**src/rtl/disp_scan_ctrl.sv**
```systemverilog
// Time-multiplexed 8-digit 7-segment scan controller with blanking dead-time between digits.
// Optional blink support is compiled in when the macro SCAN_BLINK_EN is defined.
module disp_scan_ctrl #(
    parameter int SCAN_DIV  = 12500,
    parameter int BLANK_CYC = 16,
    parameter int BLINK_DIV = 25000000
) (
    input  logic        clk,
    input  logic        rst_n,
    input  logic        enable,
    input  logic [10:0] num,
    input  logic [7:0]  blink_mask,
    output logic [2:0]  light,
    output logic [7:0]  an,
    output logic [7:0]  seg,
    output logic        frame_start
);

    localparam int CNT_W = $clog2(SCAN_DIV);
    localparam logic [CNT_W-1:0] BLANK_LAST = CNT_W'(BLANK_CYC - 1);
    localparam logic [CNT_W-1:0] DRIVE_LAST = CNT_W'(SCAN_DIV - BLANK_CYC - 1);

    typedef enum logic [1:0] {IDLE, BLANK, DRIVE} state_t;

    state_t           state, state_nxt;
    logic [CNT_W-1:0] cnt, cnt_nxt;
    logic [2:0]       light_nxt;
    logic [7:0]       an_nxt, seg_nxt;
    logic             frame_start_nxt;
    logic             blank_digit;

    function automatic logic [7:0] decode(input logic [10:0] code);
        case (code)
            11'd0:   decode = 8'hC0;
            11'd1:   decode = 8'hF9;
            11'd2:   decode = 8'hA4;
            11'd3:   decode = 8'hB0;
            11'd4:   decode = 8'h99;
            11'd5:   decode = 8'h92;
            11'd6:   decode = 8'h82;
            11'd7:   decode = 8'hF8;
            11'd8:   decode = 8'h80;
            11'd9:   decode = 8'h90;
            11'd11:  decode = 8'hBF;
            default: decode = 8'hFF;
        endcase
    endfunction

`ifdef SCAN_BLINK_EN
    localparam int BLINK_W = $clog2(BLINK_DIV + 1);
    localparam logic [BLINK_W-1:0] BLINK_LAST = BLINK_W'(BLINK_DIV - 1);

    logic [BLINK_W-1:0] blink_cnt;
    logic               blink_phase;

    // Blink timebase is free-running so blinking digits stay in step across enable toggles
    always_ff @(posedge clk) begin
        if (!rst_n) begin
            blink_cnt   <= '0;
            blink_phase <= 1'b0;
        end else if (blink_cnt == BLINK_LAST) begin
            blink_cnt   <= '0;
            blink_phase <= ~blink_phase;
        end else begin
            blink_cnt <= blink_cnt + 1'b1;
        end
    end

    assign blank_digit = blink_phase & blink_mask[light];
`else
    logic unused_blink;
    assign unused_blink = ^blink_mask;
    assign blank_digit  = 1'b0;
`endif

    always_comb begin
        state_nxt       = state;
        cnt_nxt         = cnt;
        light_nxt       = light;
        an_nxt          = an;
        seg_nxt         = seg;
        frame_start_nxt = 1'b0;
        if (!enable) begin
            state_nxt = IDLE;
            cnt_nxt   = '0;
            light_nxt = 3'd0;
            an_nxt    = 8'hFF;
            seg_nxt   = 8'hFF;
        end else begin
            case (state)
                IDLE: begin
                    state_nxt = BLANK;
                    cnt_nxt   = '0;
                    light_nxt = 3'd0;
                    an_nxt    = 8'hFF;
                    seg_nxt   = 8'hFF;
                end
                // num has had the whole blank period to settle from light before it is latched
                BLANK: begin
                    if (cnt == BLANK_LAST) begin
                        seg_nxt   = blank_digit ? 8'hFF : decode(num);
                        an_nxt    = ~(8'd1 << light);
                        state_nxt = DRIVE;
                        cnt_nxt   = '0;
                    end else begin
                        cnt_nxt = cnt + 1'b1;
                    end
                end
                DRIVE: begin
                    if (cnt == DRIVE_LAST) begin
                        an_nxt          = 8'hFF;
                        seg_nxt         = 8'hFF;
                        light_nxt       = light + 3'd1;
                        frame_start_nxt = (light == 3'd7);
                        state_nxt       = BLANK;
                        cnt_nxt         = '0;
                    end else begin
                        cnt_nxt = cnt + 1'b1;
                    end
                end
                default: begin
                    state_nxt = IDLE;
                    cnt_nxt   = '0;
                    light_nxt = 3'd0;
                    an_nxt    = 8'hFF;
                    seg_nxt   = 8'hFF;
                end
            endcase
        end
    end

    always_ff @(posedge clk) begin
        if (!rst_n) begin
            state       <= IDLE;
            cnt         <= '0;
            light       <= 3'd0;
            an          <= 8'hFF;
            seg         <= 8'hFF;
            frame_start <= 1'b0;
        end else begin
            state       <= state_nxt;
            cnt         <= cnt_nxt;
            light       <= light_nxt;
            an          <= an_nxt;
            seg         <= seg_nxt;
            frame_start <= frame_start_nxt;
        end
    end

endmodule

```
**config.mk**
```make
export PLATFORM = ihp-sg13g2
export DESIGN_NAME = disp_scan_ctrl
export DESIGN_NICKNAME = d
export VERILOG_FILES = /design/src/rtl/disp_scan_ctrl.sv
export SDC_FILE = /design/constraint.sdc
export NUM_CORES = 1
export LEC_CHECK = 0
export BUFFER_PORTS_ARGS = -buffer_cell sg13g2_buf_2
export CELL_PAD_IN_SITES_DETAIL_PLACEMENT = 1
export CELL_PAD_IN_SITES_GLOBAL_PLACEMENT = 1
export CORE_MARGIN = 20
export CORE_UTILIZATION = 40
export CTS_CLUSTER_SIZE = 8
export DETAILED_ROUTE_END_ITERATION = 10
export GPL_ROUTABILITY_DRIVEN = 1
export GPL_TIMING_DRIVEN = 1
export PLACE_DENSITY_LB_ADDON = 0.1
export SETUP_SLACK_MARGIN = 0.2
export SLEW_MARGIN = 20
export SYNTH_ARGS = -nofsm -noshare
export SYNTH_HDL_FRONTEND = slang
export SYNTH_SLANG_ARGS = --single-unit
```
**constraint.sdc**
```tcl
create_clock -name clk -period 1.4 [get_ports clk]
set_clock_uncertainty 0.15 [all_clocks]
set_input_delay 0.28 -clock clk [delete_from_list [all_inputs] [get_ports clk]]
set_output_delay 0.28 -clock clk [all_outputs]
set_load 0.1 [all_outputs]
```
==> summary.md, run 1 <==
| Metric | Value |
|---|---|
| Outcome | `complete, no violations` |
| Min-Delay Endpoint | `seg[0]$_SDFFE_PN1P_` |
| Port bufs | `32` |
| Nets@finish | `about 340` |
| Num CTS Buffers | `9` |
| Drt via density | `between 5 and 6` |
| FF-to-FF Start | `cnt[8]$_SDFF_PN0_` |
| GPL Wtd Cong | `0.482` |
| Clock sink count | `35` |
| CP max-delay cell | `or4_1` |
| Largest net degree at the start of global routing | `9` |
| Mapped Area | `0.00351 mm2` |
| Most frequent cell after synthesis | `dfrbpq_1` |
| R2r setup slk | `0.08 ns` |
| Post-synthesis register bit count | `35` |
| # diodes | `0` |
| Max-fanout violation count | `0` |
| Slew @ Worst Pin | `0.221 ns` |
| H-tree lvl count | `3` |
| Ys flop type | `dfrbpq_1` |
| Max_cap viols | `0` |
| Cell area after layout | `0.00453 mm2` |
| Worst R2R End | `an[6]$_SDFFE_PN1P_` |
| Gr usage total | `under 10%` |
| Setup WS pre-CTS | `-0.0637 ns` |
| Ys Warns | `1` |
| Top post-synthesis cells by area | `dfrbpq_1 (49%), nor2_1 (5.6%), mux2_1 (4.7%), nand2_1 (4.3%), nand2b_1 (3.6%)` |
| Max clock buf depth | `2` |
| Leakage | `roughly 230 nW` |
| Kind of critical path | `reg2reg` |
| Final Hold Viols | `0` |
| Worst-path clk slew | `roughly 0.04 ns` |
| Worst path max stage delay | `0.23 ns` |
| Crit. End Element | `flip-flop` |
| Synth unique cells | `34` |
| Vias | `about 1600` |
| Critical Path Start Type | `flip-flop` |
| Root Buffer | `buf_4` |
| Worst reg-to-reg path cell count | `6` |
| Syn Inst Count | `211` |
| CP top delay family | `simple AND/OR/NAND/NOR gates` |
| Minimum clock period | `1.32 ns` |
| Hold_buf cts | `0` |
| Post-synthesis average cell area | `approximately 17 um2` |
| Area delta synth->final | `29.3%` |
| Initial Util | `41.5%` |
| Post-place instance area | `0.00423 mm2` |
| Later-pin clock latency in the skew report | `0.23 ns` |
| Routed Antenna Nets | `0` |
| Register area share after synthesis | `48.9%` |
| Die Span Y | `between 100 and 150 um` |
| Total gr overflow | `0` |
| Antenna violations before repair | `0` |
| Share of cells above drive strength 1 | `26.5%` |
| Fin crit share | `94.2%` |
| Peak supply drop | `6.53 mV` |
| Max Fclk | `approximately 0.76 GHz` |
| First-pass GRT wire length | `10.6 mm` |
| Chip width | `134 um` |
| RSZ-0062 raised after global routing | `true` |
| Slew Limit Fails | `0` |
| Cell Rows | `24` |
| Worst Hold Depth | `1` |
| Drt initial violations | `between 50 and 60` |
| Routed len/inst | `20.2 um` |
| Synth cell count leaders | `dfrbpq_1 (35), nor2_1 (27), nand2_1 (21)` |
| Core footprint | `between 0.008 and 0.009 mm2` |
| Setup ws final | `0.0815 ns` |
| Final setup fails | `0` |
| CP Data Arrival Time | `around 1.3 ns` |
| DRC | `0` |
| Worst rel slew slack | `91.2%` |
| Yosys top cell by area | `dfrbpq_1` |
| Dpl hpwl | `5.21 mm` |
| Bufs and invs on worst path | `1` |
| Crit-path cells | `or4_1 > nor2_1 > a21o_2 > nand2_2 > buf_4 > mux2_1` |
| Hold Path Origin | `seg[0]$_SDFFE_PN1P_` |
| Worst-path maximum fanout | `6` |
| Vias in the first global route | `1793` |
| Pre-antenna DRT Iters | `4` |
| P per Cell Area | `roughly 420 mW/mm2` |
| TAP cells | `0` |
| Worst EP required | `1.35 ns` |
| CTS tree | `built` |
| Post-Route WL | `roughly 6.5 mm` |
| Pwr Total | `1.91 mW` |
| Die area | `0.0179 mm2` |
| Hold Crit Class | `reg2reg` |
| Post-synth top area share | `48.9%` |
| I/O pin cnt | `42` |
[per-stage QoR]
| step | utilization, % | TNS [ns] | cells | hold WS (ns) |
|---|---|---|---|---|
| floorplan | - | -0.0106 | 246 | 0.117 |
| global placement | 50.0 | -0.0520 | 299 | 0.150 |
| detailed placement | 50.0 | -0.173 | 299 | 0.158 |
| CTS | 52.7 | 0 | 317 | 0.169 |
| global route | 53.7 | 0 | 321 | 0.188 |
| finish | 53.7 | 0 | 321 | 0.166 |
[cell type report]
type                       instances  area (um2)
fill                             600        3910
sequential                        35        1730
multi-input combinational        157        1720
timing repair buffer              67         597
tie                               36         261
clock buffer                      11         145
inverter                          10        54.4
clock inverter                     5        27.2
[state kept, by name, summed over array words and instances (netlist names)]
name         cells
cnt             14
an               8
seg              7
light            3
state            2
frame_start      1
[layer usage]
metal   GRT usage, %  vias up  wire length [um]
Metal5             0        -                 0
Metal4             0        0                65
Metal1             -      927                 -
Metal2          13.7      670              3600
Metal3          8.32       15              2830
[logic make-up after synthesis]
family	count (synthesis)	synth area share, %
multiplexers	14	7.50
buffers and inverters	18	3.88
flip-flops	35	48.9
AO/OA/AOI/OAI	25	7.29
AND/OR/NAND/NOR	105	26.9
XOR/XNOR	13	5.38
other	1	0.207
[how the worst max path moves through the flow]
stage | from | endpoint | slack [ns] | depth (start not counted)
after detailed placement | num[10] | seg[0]$_SDFFE_PN1P_ | -0.06 | 6
after CTS | cnt[8]$_SDFF_PN0_ | an[6]$_SDFFE_PN1P_ | 0.09 | 6
after global placement | num[10] | seg[0]$_SDFFE_PN1P_ | -0.03 | 6
after global routing | cnt[8]$_SDFF_PN0_ | an[6]$_SDFFE_PN1P_ | 0.01 | 6
final | cnt[8]$_SDFF_PN0_ | an[6]$_SDFFE_PN1P_ | 0.08 | 6
after floorplan | cnt[0]$_SDFF_PN0_ | an[0]$_SDFFE_PN1P_ | -0.002 | 6
[power by group]
part           internal [mW]  switching, mW
clock                  0.262          0.248
combinational         0.0425         0.0668
sequential              1.29        0.00112
[timing repair]
| action | in CTS | in global routing |
|---|---|---|
| endpoints found under the hold margin | 0 | 0 |
| setup buffers | 2 | 4 |
| setup endpoints to repair | 29 | 32 |
| resized for setup | 8 | 15 |
| pin swaps | 3 | 9 |
| cloned | 0 | 0 |
[cell usage in the layout, fill, tap and decap left out, drive strengths merged]
master / n
or2: 2
nor4: 4
a221oi: 3
o21ai: 10
tiehi: 36
and2: 4
a21oi: 8
nor2: 27
nor2b: 3
dfrbpq: 35
a22oi: 2
xnor2: 6
and4: 2
nand2: 22
nand3: 10
xor2: 7
a21o: 2
nand4: 6
mux2: 14
buf: 78
or4: 3
nand3b: 2
and3: 1
nand2b: 15
nor3: 4
inv: 15
Power figures use the tool's default switching activity.
==> inputs of run 2 (changes only) <==
--- a/config.mk
+++ b/config.mk
@@ -5,10 +5,11 @@
 export SDC_FILE = /design/constraint.sdc
 export NUM_CORES = 1
 export LEC_CHECK = 0
+export ABC_AREA = 0
 export BUFFER_PORTS_ARGS = -buffer_cell sg13g2_buf_2
 export CELL_PAD_IN_SITES_DETAIL_PLACEMENT = 1
 export CELL_PAD_IN_SITES_GLOBAL_PLACEMENT = 1
-export CORE_MARGIN = 20
+export CORE_MARGIN = 22
 export CORE_UTILIZATION = 40
 export CTS_CLUSTER_SIZE = 8
 export DETAILED_ROUTE_END_ITERATION = 10
==> constraint.sdc (replaced) <==
create_clock -name clk -period 1.7 [get_ports clk]
set_clock_uncertainty 0.15 [all_clocks]
set_input_delay 0.34 -clock clk [delete_from_list [all_inputs] [get_ports clk]]
set_output_delay 0.34 -clock clk [all_outputs]
set_load 0.1 [all_outputs]
==> run 2 against run 1 <==
  * Wire length is 1.4% lower
  * Power shrank 19%
  * Critical path depth unchanged
  * Fmax shrank 7.4%
  * Sequential power down 18%
  * Via count fell by 3.0%
  * Register-to-register slack improved by 0.19 ns
==> summary.md, run 2 (same netlist as run 1, synthesis figures left out) <==
| Metric | Value |
|---|---|
| Number of stages on the worst setup path | `6 (unchanged)` |
| Antenna violations before repair | `0 (unchanged)` |
| Max-fanout violation count | `0 (unchanged)` |
| Area delta synth->final | `23.1%` |
| R2r setup slk | `0.28 ns (+0.19 ns)` |
| Most frequent cells in the layout | `tiehi (36), dfrbpq_1 (35), buf_2 (34)` |
| Crit. End Element | `flip-flop` |
| CTS tree | `built` |
| FF-to-FF Start | `cnt[6]$_SDFF_PN0_` |
| Core footprint | `0.00845 mm2 (unchanged)` |
| Minimum clock period | `1.42 ns (+0.105 ns)` |
| Chip width | `138 um (+3.0%)` |
| Slew @ Worst Pin | `0.392 ns (+0.171 ns)` |
| Worst-path maximum fanout | `6 (unchanged)` |
| Drt via density | `5.09 (+1.4%)` |
| Vias in the first global route | `1712 (-4.5%)` |
| Die area | `0.0189 mm2 (+6.1%)` |
| Final setup fails | `0 (unchanged)` |
| Bufs and invs on worst path | `1 (unchanged)` |
| TAP cells | `0 (unchanged)` |
| Most flops, register | `cnt` |
| Num CTS Buffers | `9 (unchanged)` |
| Root Buffer | `buf_4` |
| First-pass GRT wire length | `10.4 mm (-2.0%)` |
| P per Cell Area | `359 mW/mm2 (-15%)` |
| CP max-delay cell | `or4_1` |
| Cell Rows | `24 (unchanged)` |
| Final setup TNS | `0 ns (unchanged)` |
| Slew Limit Fails | `0 (unchanged)` |
| GPL Wtd Cong | `0.486 (+0.77%)` |
| Final Hold Viols | `0 (unchanged)` |
| Largest registers | `cnt (14), an (8), seg (7)` |
| Register area | `0.00171 mm2 (-1.0%)` |
| Max_cap viols | `0 (unchanged)` |
| CP top delay family | `simple AND/OR/NAND/NOR gates` |
| Clock sink count | `35 (unchanged)` |
| Leakage | `248 nW (+7.1%)` |
| Routed Antenna Nets | `0 (unchanged)` |
| CP startpoint | `cnt[6]$_SDFF_PN0_` |
| Total gr overflow | `0 (unchanged)` |
| Outcome | `complete, no violations` |
| Metal4 wire len | `55 um (-15%)` |
| Pre-antenna DRT Iters | `4 (unchanged)` |
| DR WL Metal3 | `2.69 mm (-4.9%)` |
| Die Span Y | `138 um (+3.0%)` |
| Vias | `1563 (-3.0%)` |
| Worst Hold Depth | `1 (unchanged)` |
| Later-pin clock latency in the skew report | `0.22 ns (about the same)` |
| Peak supply drop | `3.86 mV (-41%)` |
| Setup WS pre-CTS | `0.0944 ns (+0.158 ns)` |
| Drt initial violations | `96 (+75%)` |
| I/O pin cnt | `42 (unchanged)` |
| Largest net degree at the start of global routing | `9 (unchanged)` |
| Worst rel slew slack | `84.4% (-6.8 points)` |
| Fin crit share | `83.8% (-10 points)` |
| Most common cell after layout, fill and taps aside | `tiehi` |
| Hold Path Origin | `seg[0]$_SDFFE_PN1P_` |
| Fill count | `588 (-2.0%)` |
| RSZ-0062 raised after global routing | `false` |
| Share of cells above drive strength 1 | `17.9% (-8.6 points)` |
| Port bufs | `32 (unchanged)` |
| Wl on Metal2 | `3.66 mm (+1.6%)` |
| Worst-path clk slew | `0.04 ns (about the same)` |
| Max reg flops | `14 (unchanged)` |
| Setup ws final | `0.276 ns (+0.195 ns)` |
| Worst EP required | `1.65 ns (+0.30 ns)` |
| Max Fclk | `0.702 GHz (-7.4%)` |
| # diodes | `0 (unchanged)` |
| Initial Util | `41.5% (unchanged)` |
| Area of the multi-input gates | `0.00166 mm2 (-3.3%)` |
| Critical Path Start Type | `flip-flop` |
| Post-Route WL | `6.40 mm (-1.4%)` |
| Hold Crit Class | `reg2reg` |
| Routed len/inst | `20.9 um (+3.1%)` |
| CP Data Arrival Time | `1.37 ns (+0.10 ns)` |
| DRC | `0 (unchanged)` |
| Nets@finish | `326 (-3.6%)` |
| Max clock buf depth | `2 (unchanged)` |
| Crit-path cells | `or4_1 > nor4_2 > nand2b_2 > nand2_2 > buf_2 > mux2_2` |
| Worst path max stage delay | `0.24 ns (about the same)` |
| Dpl hpwl | `5.10 mm (-2.1%)` |
| Gr usage total | `4.87% (-0.47 points)` |
| H-tree lvl count | `3 (unchanged)` |
| Kind of critical path | `reg2reg` |
| Worst reg-to-reg path cell count | `6 (unchanged)` |
==> run 2: worst reg2reg max path, stage by stage, from the launching register on <==
cell and delay [ns]:
dfrbpq_1 0.23, or4_1 0.24, nor4_2 0.17, nand2b_2 0.14, nand2_2 0.10, buf_2 0.13
mux2_2 0.14
==> run 2: worst paths after layout <==
path,end
max,seg[1]$_SDFFE_PN1P_
min,seg[0]$_SDFFE_PN1P_
max reg2reg,seg[1]$_SDFFE_PN1P_
min reg2reg,seg[0]$_SDFFE_PN1P_
==> run 2: per-layer routing <==
layer	up-vias	share of wire [%]	global-route usage (%)
Metal5	-	0	0
Metal3	12	42	7.46
Metal4	0	0.86	0
Metal1	904	-	-
Metal2	647	57	12.7
==> run 2: cell type report <==
type | count | area share (%)
inverters | 10 | 1.26
tie cells | 36 | 6.05
flip-flops and latches | 35 | 39.7
multi-input cells | 157 | 38.5
clock buffers | 9 | 3.03
repair buffers | 55 | 10.8
clock inverters | 5 | 0.631
==> run 2: power by group <==
group          internal, mW  switching, mW
combinational        0.0305         0.0523
clock                 0.203          0.198
sequential             1.06        0.00176
==> run 2: stage by stage <==
step                util (%)  power, mW  hold WS [ns]  cell area [um2]  instances
global placement        48.5       1.16         0.150             4090        286
finish                  51.1       1.55         0.169             4320        307
detailed placement      48.5       1.16         0.158             4090        286
floorplan                  -       1.14         0.146             3760        246
global route            51.1       1.61         0.182             4320        307
CTS                     50.5       1.56         0.171             4270        301
==> run 2: repair_timing <==
action | in CTS | in global routing
resized for setup | 1 | 1
pin swaps | 1 | 2
endpoints found under the setup margin | 10 | 14
endpoints found under the hold margin | 0 | 0
setup buffers | 1 | 6
hold buffers | 0 | 0
==> inputs of run 3 (changes only) <==
==> constraint.sdc (replaced) <==
create_clock -name clk -period 1.4 [get_ports clk]
set_clock_uncertainty 0.15 [all_clocks]
set_input_delay 0.28 -clock clk [delete_from_list [all_inputs] [get_ports clk]]
set_output_delay 0.28 -clock clk [all_outputs]
set_load 0.1 [all_outputs]
==> run 3 against run 2 <==
  * Via count up 6.7%
  * Non-clock buffer count up 21
  * Count of clock-buffer cells in the layout unchanged
  * Worst hold slack worse by 0.010 ns
  * Final area up 6.4%
  * Sequential share of layout area down 2.0 points
  * Sequential power up 21%
  * Global-route usage up 0.35 points
==> summary.md, run 3 (same netlist as run 1, synthesis figures left out) <==
| Metric | Value |
|---|---|
| Outcome | `complete, no violations` |
| Port bufs | `32 (unchanged)` |
| Critical Path Start Type | `flip-flop` |
| Sw frac | `16.6% (+0.30 points)` |
| Nets@finish | `347 (+6.4%)` |
| Fill count | `598 (+1.7%)` |
| Final setup fails | `0 (unchanged)` |
| Max clock buf depth | `2 (unchanged)` |
| Die area | `0.0189 mm2 (unchanged)` |
| Power share of the clock group | `26.0% (about the same)` |
| RSZ-0062 raised after global routing | `true` |
| Area delta synth->final | `30.9%` |
| Worst-path maximum fanout | `5 (-1)` |
| Hold Path Origin | `seg[0]$_SDFFE_PN1P_` |
| P per Cell Area | `412 mW/mm2 (+15%)` |
| Clock sink count | `35 (unchanged)` |
| Bufs and invs on worst path | `1 (unchanged)` |
| Minimum clock period | `1.33 ns (-0.0938 ns)` |
| Core footprint | `0.00845 mm2 (unchanged)` |
| Most flops, register | `cnt` |
| Kind of critical path | `reg2reg` |
| Slew @ Worst Pin | `0.224 ns (-0.168 ns)` |
| Later-pin clock latency in the skew report | `0.23 ns (about the same)` |
| Slew Limit Fails | `0 (unchanged)` |
| Flop pwr share | `68.5% (-0.3 points)` |
| CTS tree | `built` |
| Hold Crit Class | `reg2reg` |
| Die Span Y | `138 um (unchanged)` |
| Pre-antenna DRT Iters | `4 (unchanged)` |
| Most frequent cells in the layout | `buf_2 (45), tiehi (36), buf_1 (27)` |
| Routed len/inst | `21.1 um (+1.4%)` |
| Dpl hpwl | `5.36 mm (+5.1%)` |
| Share of cells above drive strength 1 | `27.4% (+9.5 points)` |
| H-tree lvl count | `3 (unchanged)` |
| First-pass GRT wire length | `11.0 mm (+6.1%)` |
| Crit-path cells | `or4_1 > nor4_2 > nand2b_2 > nand2_2 > buf_4 > mux2_2` |
| GPL Wtd Cong | `0.489 (+0.56%)` |
| Final Hold Viols | `0 (unchanged)` |
| Hold_buf cts | `0 (unchanged)` |
| CP Data Arrival Time | `1.29 ns (-0.08 ns)` |
| CP startpoint | `cnt[7]$_SDFF_PN0_` |
| Largest net degree at the start of global routing | `9 (unchanged)` |
| CP max-delay cell | `or4_1` |
| Pint | `1.58 mW (+22%)` |
| Worst EP required | `1.36 ns (-0.29 ns)` |
| Comb power frac | `5.6% (+0.3 points)` |
| Post-place instance area | `0.00423 mm2 (+3.4%)` |
| Num CTS Buffers | `9 (unchanged)` |
| Max Fclk | `0.752 GHz (+7.1%)` |
| Fin crit share | `95.0% (+11 points)` |
| Worst path max stage delay | `0.22 ns (-0.02 ns)` |
| Max-fanout violation count | `0 (unchanged)` |
| # diodes | `0 (unchanged)` |
| Drt via density | `5.09 (-0.11%)` |
| Largest registers | `cnt (14), an (8), seg (7)` |
| DRC | `0 (unchanged)` |
| Antenna violations before repair | `0 (unchanged)` |
| Max_cap viols | `0 (unchanged)` |
| WHS | `0.159 ns (-0.0102 ns)` |
| Gr usage total | `5.23% (+0.35 points)` |
| Peak supply drop | `3.81 mV (-1.4%)` |
| Cell Rows | `24 (unchanged)` |
| I/O pin cnt | `42 (unchanged)` |
| Leakage | `229 nW (-7.7%)` |
| Setup WS pre-CTS | `-0.0605 ns (-0.155 ns)` |
| Worst rel slew slack | `91.1% (+6.7 points)` |
| Vias in the first global route | `1842 (+7.6%)` |
| Setup ws final | `0.0700 ns (-0.206 ns)` |
| Chip width | `138 um (unchanged)` |
| Crit. End Element | `flip-flop` |
| Root Buffer | `buf_4` |
| FF-to-FF Start | `cnt[7]$_SDFF_PN0_` |
| TAP cells | `0 (unchanged)` |
| P_sw | `314 uW (+24%)` |
| Max reg flops | `14 (unchanged)` |
| Post-Route WL | `6.94 mm (+8.3%)` |
| Cell area after layout | `0.00459 mm2 (+6.4%)` |
| Worst-path clk slew | `0.04 ns (about the same)` |
| Routed Antenna Nets | `0 (unchanged)` |
| Total gr overflow | `0 (unchanged)` |
| CP top delay family | `simple AND/OR/NAND/NOR gates` |
| Vias | `1668 (+6.7%)` |
| Initial Util | `41.5% (unchanged)` |
| Most common cell after layout, fill and taps aside | `buf_2` |
| Drt initial violations | `59 (-39%)` |
==> run 3: changes by cell type in the layout (fill, tap and decap cells not counted), moves of 3 or more <==
cell | previous run | this run
a21oi_1 | 8 | 5
a21oi_2 | 0 | 3
buf_1 | 20 | 27
buf_2 | 34 | 45
dfrbpq_1 | 35 | 24
dfrbpq_2 | 0 | 11
==> run 3: power by group through the flow <==
stage	logic [mW]	clock network (mW)	registers, mW
2_1_floorplan	0.0649	0	1.32
3_3_place_gp	0.0998	0	1.31
3_5_place_dp	0.102	0	1.31
4_1_cts	0.103	0.511	1.30
5_1_grt	0.118	0.549	1.29
6_report	0.106	0.492	1.30
==> run 3: worst reg2reg max path, stage delays in order, from the launching register on <==
cell and delay (ns):
dfrbpq_2 0.20, or4_1 0.22, nor4_2 0.19, nand2b_2 0.14, nand2_2 0.07, buf_4 0.10
mux2_2 0.14
==> run 3: area by class of cell <==
class                   instances  area [um2]  area share [%]
inverters                      10        54.4            1.19
repair buffers                 76         671            14.6
tie cells                      36         261            5.69
clock inverters                 5        27.2           0.593
clock buffers                   9         131            2.84
flip-flops and latches         35        1730            37.8
multi-input cells             157        1710            37.3
==> run 3: timing repair <==
action / CTS / global route
pin swaps: 7 / 10
resized for setup: 17 / 12
endpoints found under the setup margin: 29 / 31
endpoints found under the hold margin: 0 / 0
cloned: 0 / 0
setup buffers: 7 / 7
==> run 3: through the flow <==
step / std cells / utilization [%] / power, mW / TNS (ns)
after global routing: 328 / 54.4 / 1.96 / -0.0639
after CTS: 321 / 53.1 / 1.91 / 0
after detailed placement: 300 / 50.1 / 1.41 / -0.179
final: 328 / 54.4 / 1.89 / 0
after floorplan: 246 / - / 1.38 / -0.0106
after global placement: 300 / 50.1 / 1.41 / -0.0586
==> run 3: path summary, 6_finish.rpt <==
check	slack, ns	to	cells past startpoint
worst max-delay path	0.07	seg[4]$_SDFFE_PN1P_	6
worst min-delay path	0.16	seg[0]$_SDFFE_PN1P_	1
worst max register to register	0.07	seg[4]$_SDFFE_PN1P_	6
worst min register to register	0.16	seg[0]$_SDFFE_PN1P_	1
==> run 3: routing by layer <==
metal	wire (um)	global-route usage, %	up-vias
Metal4	74	0	0
Metal2	3950	13.5	709
Metal3	2920	8.06	13
Metal5	0	0	-
Metal1	-	-	946
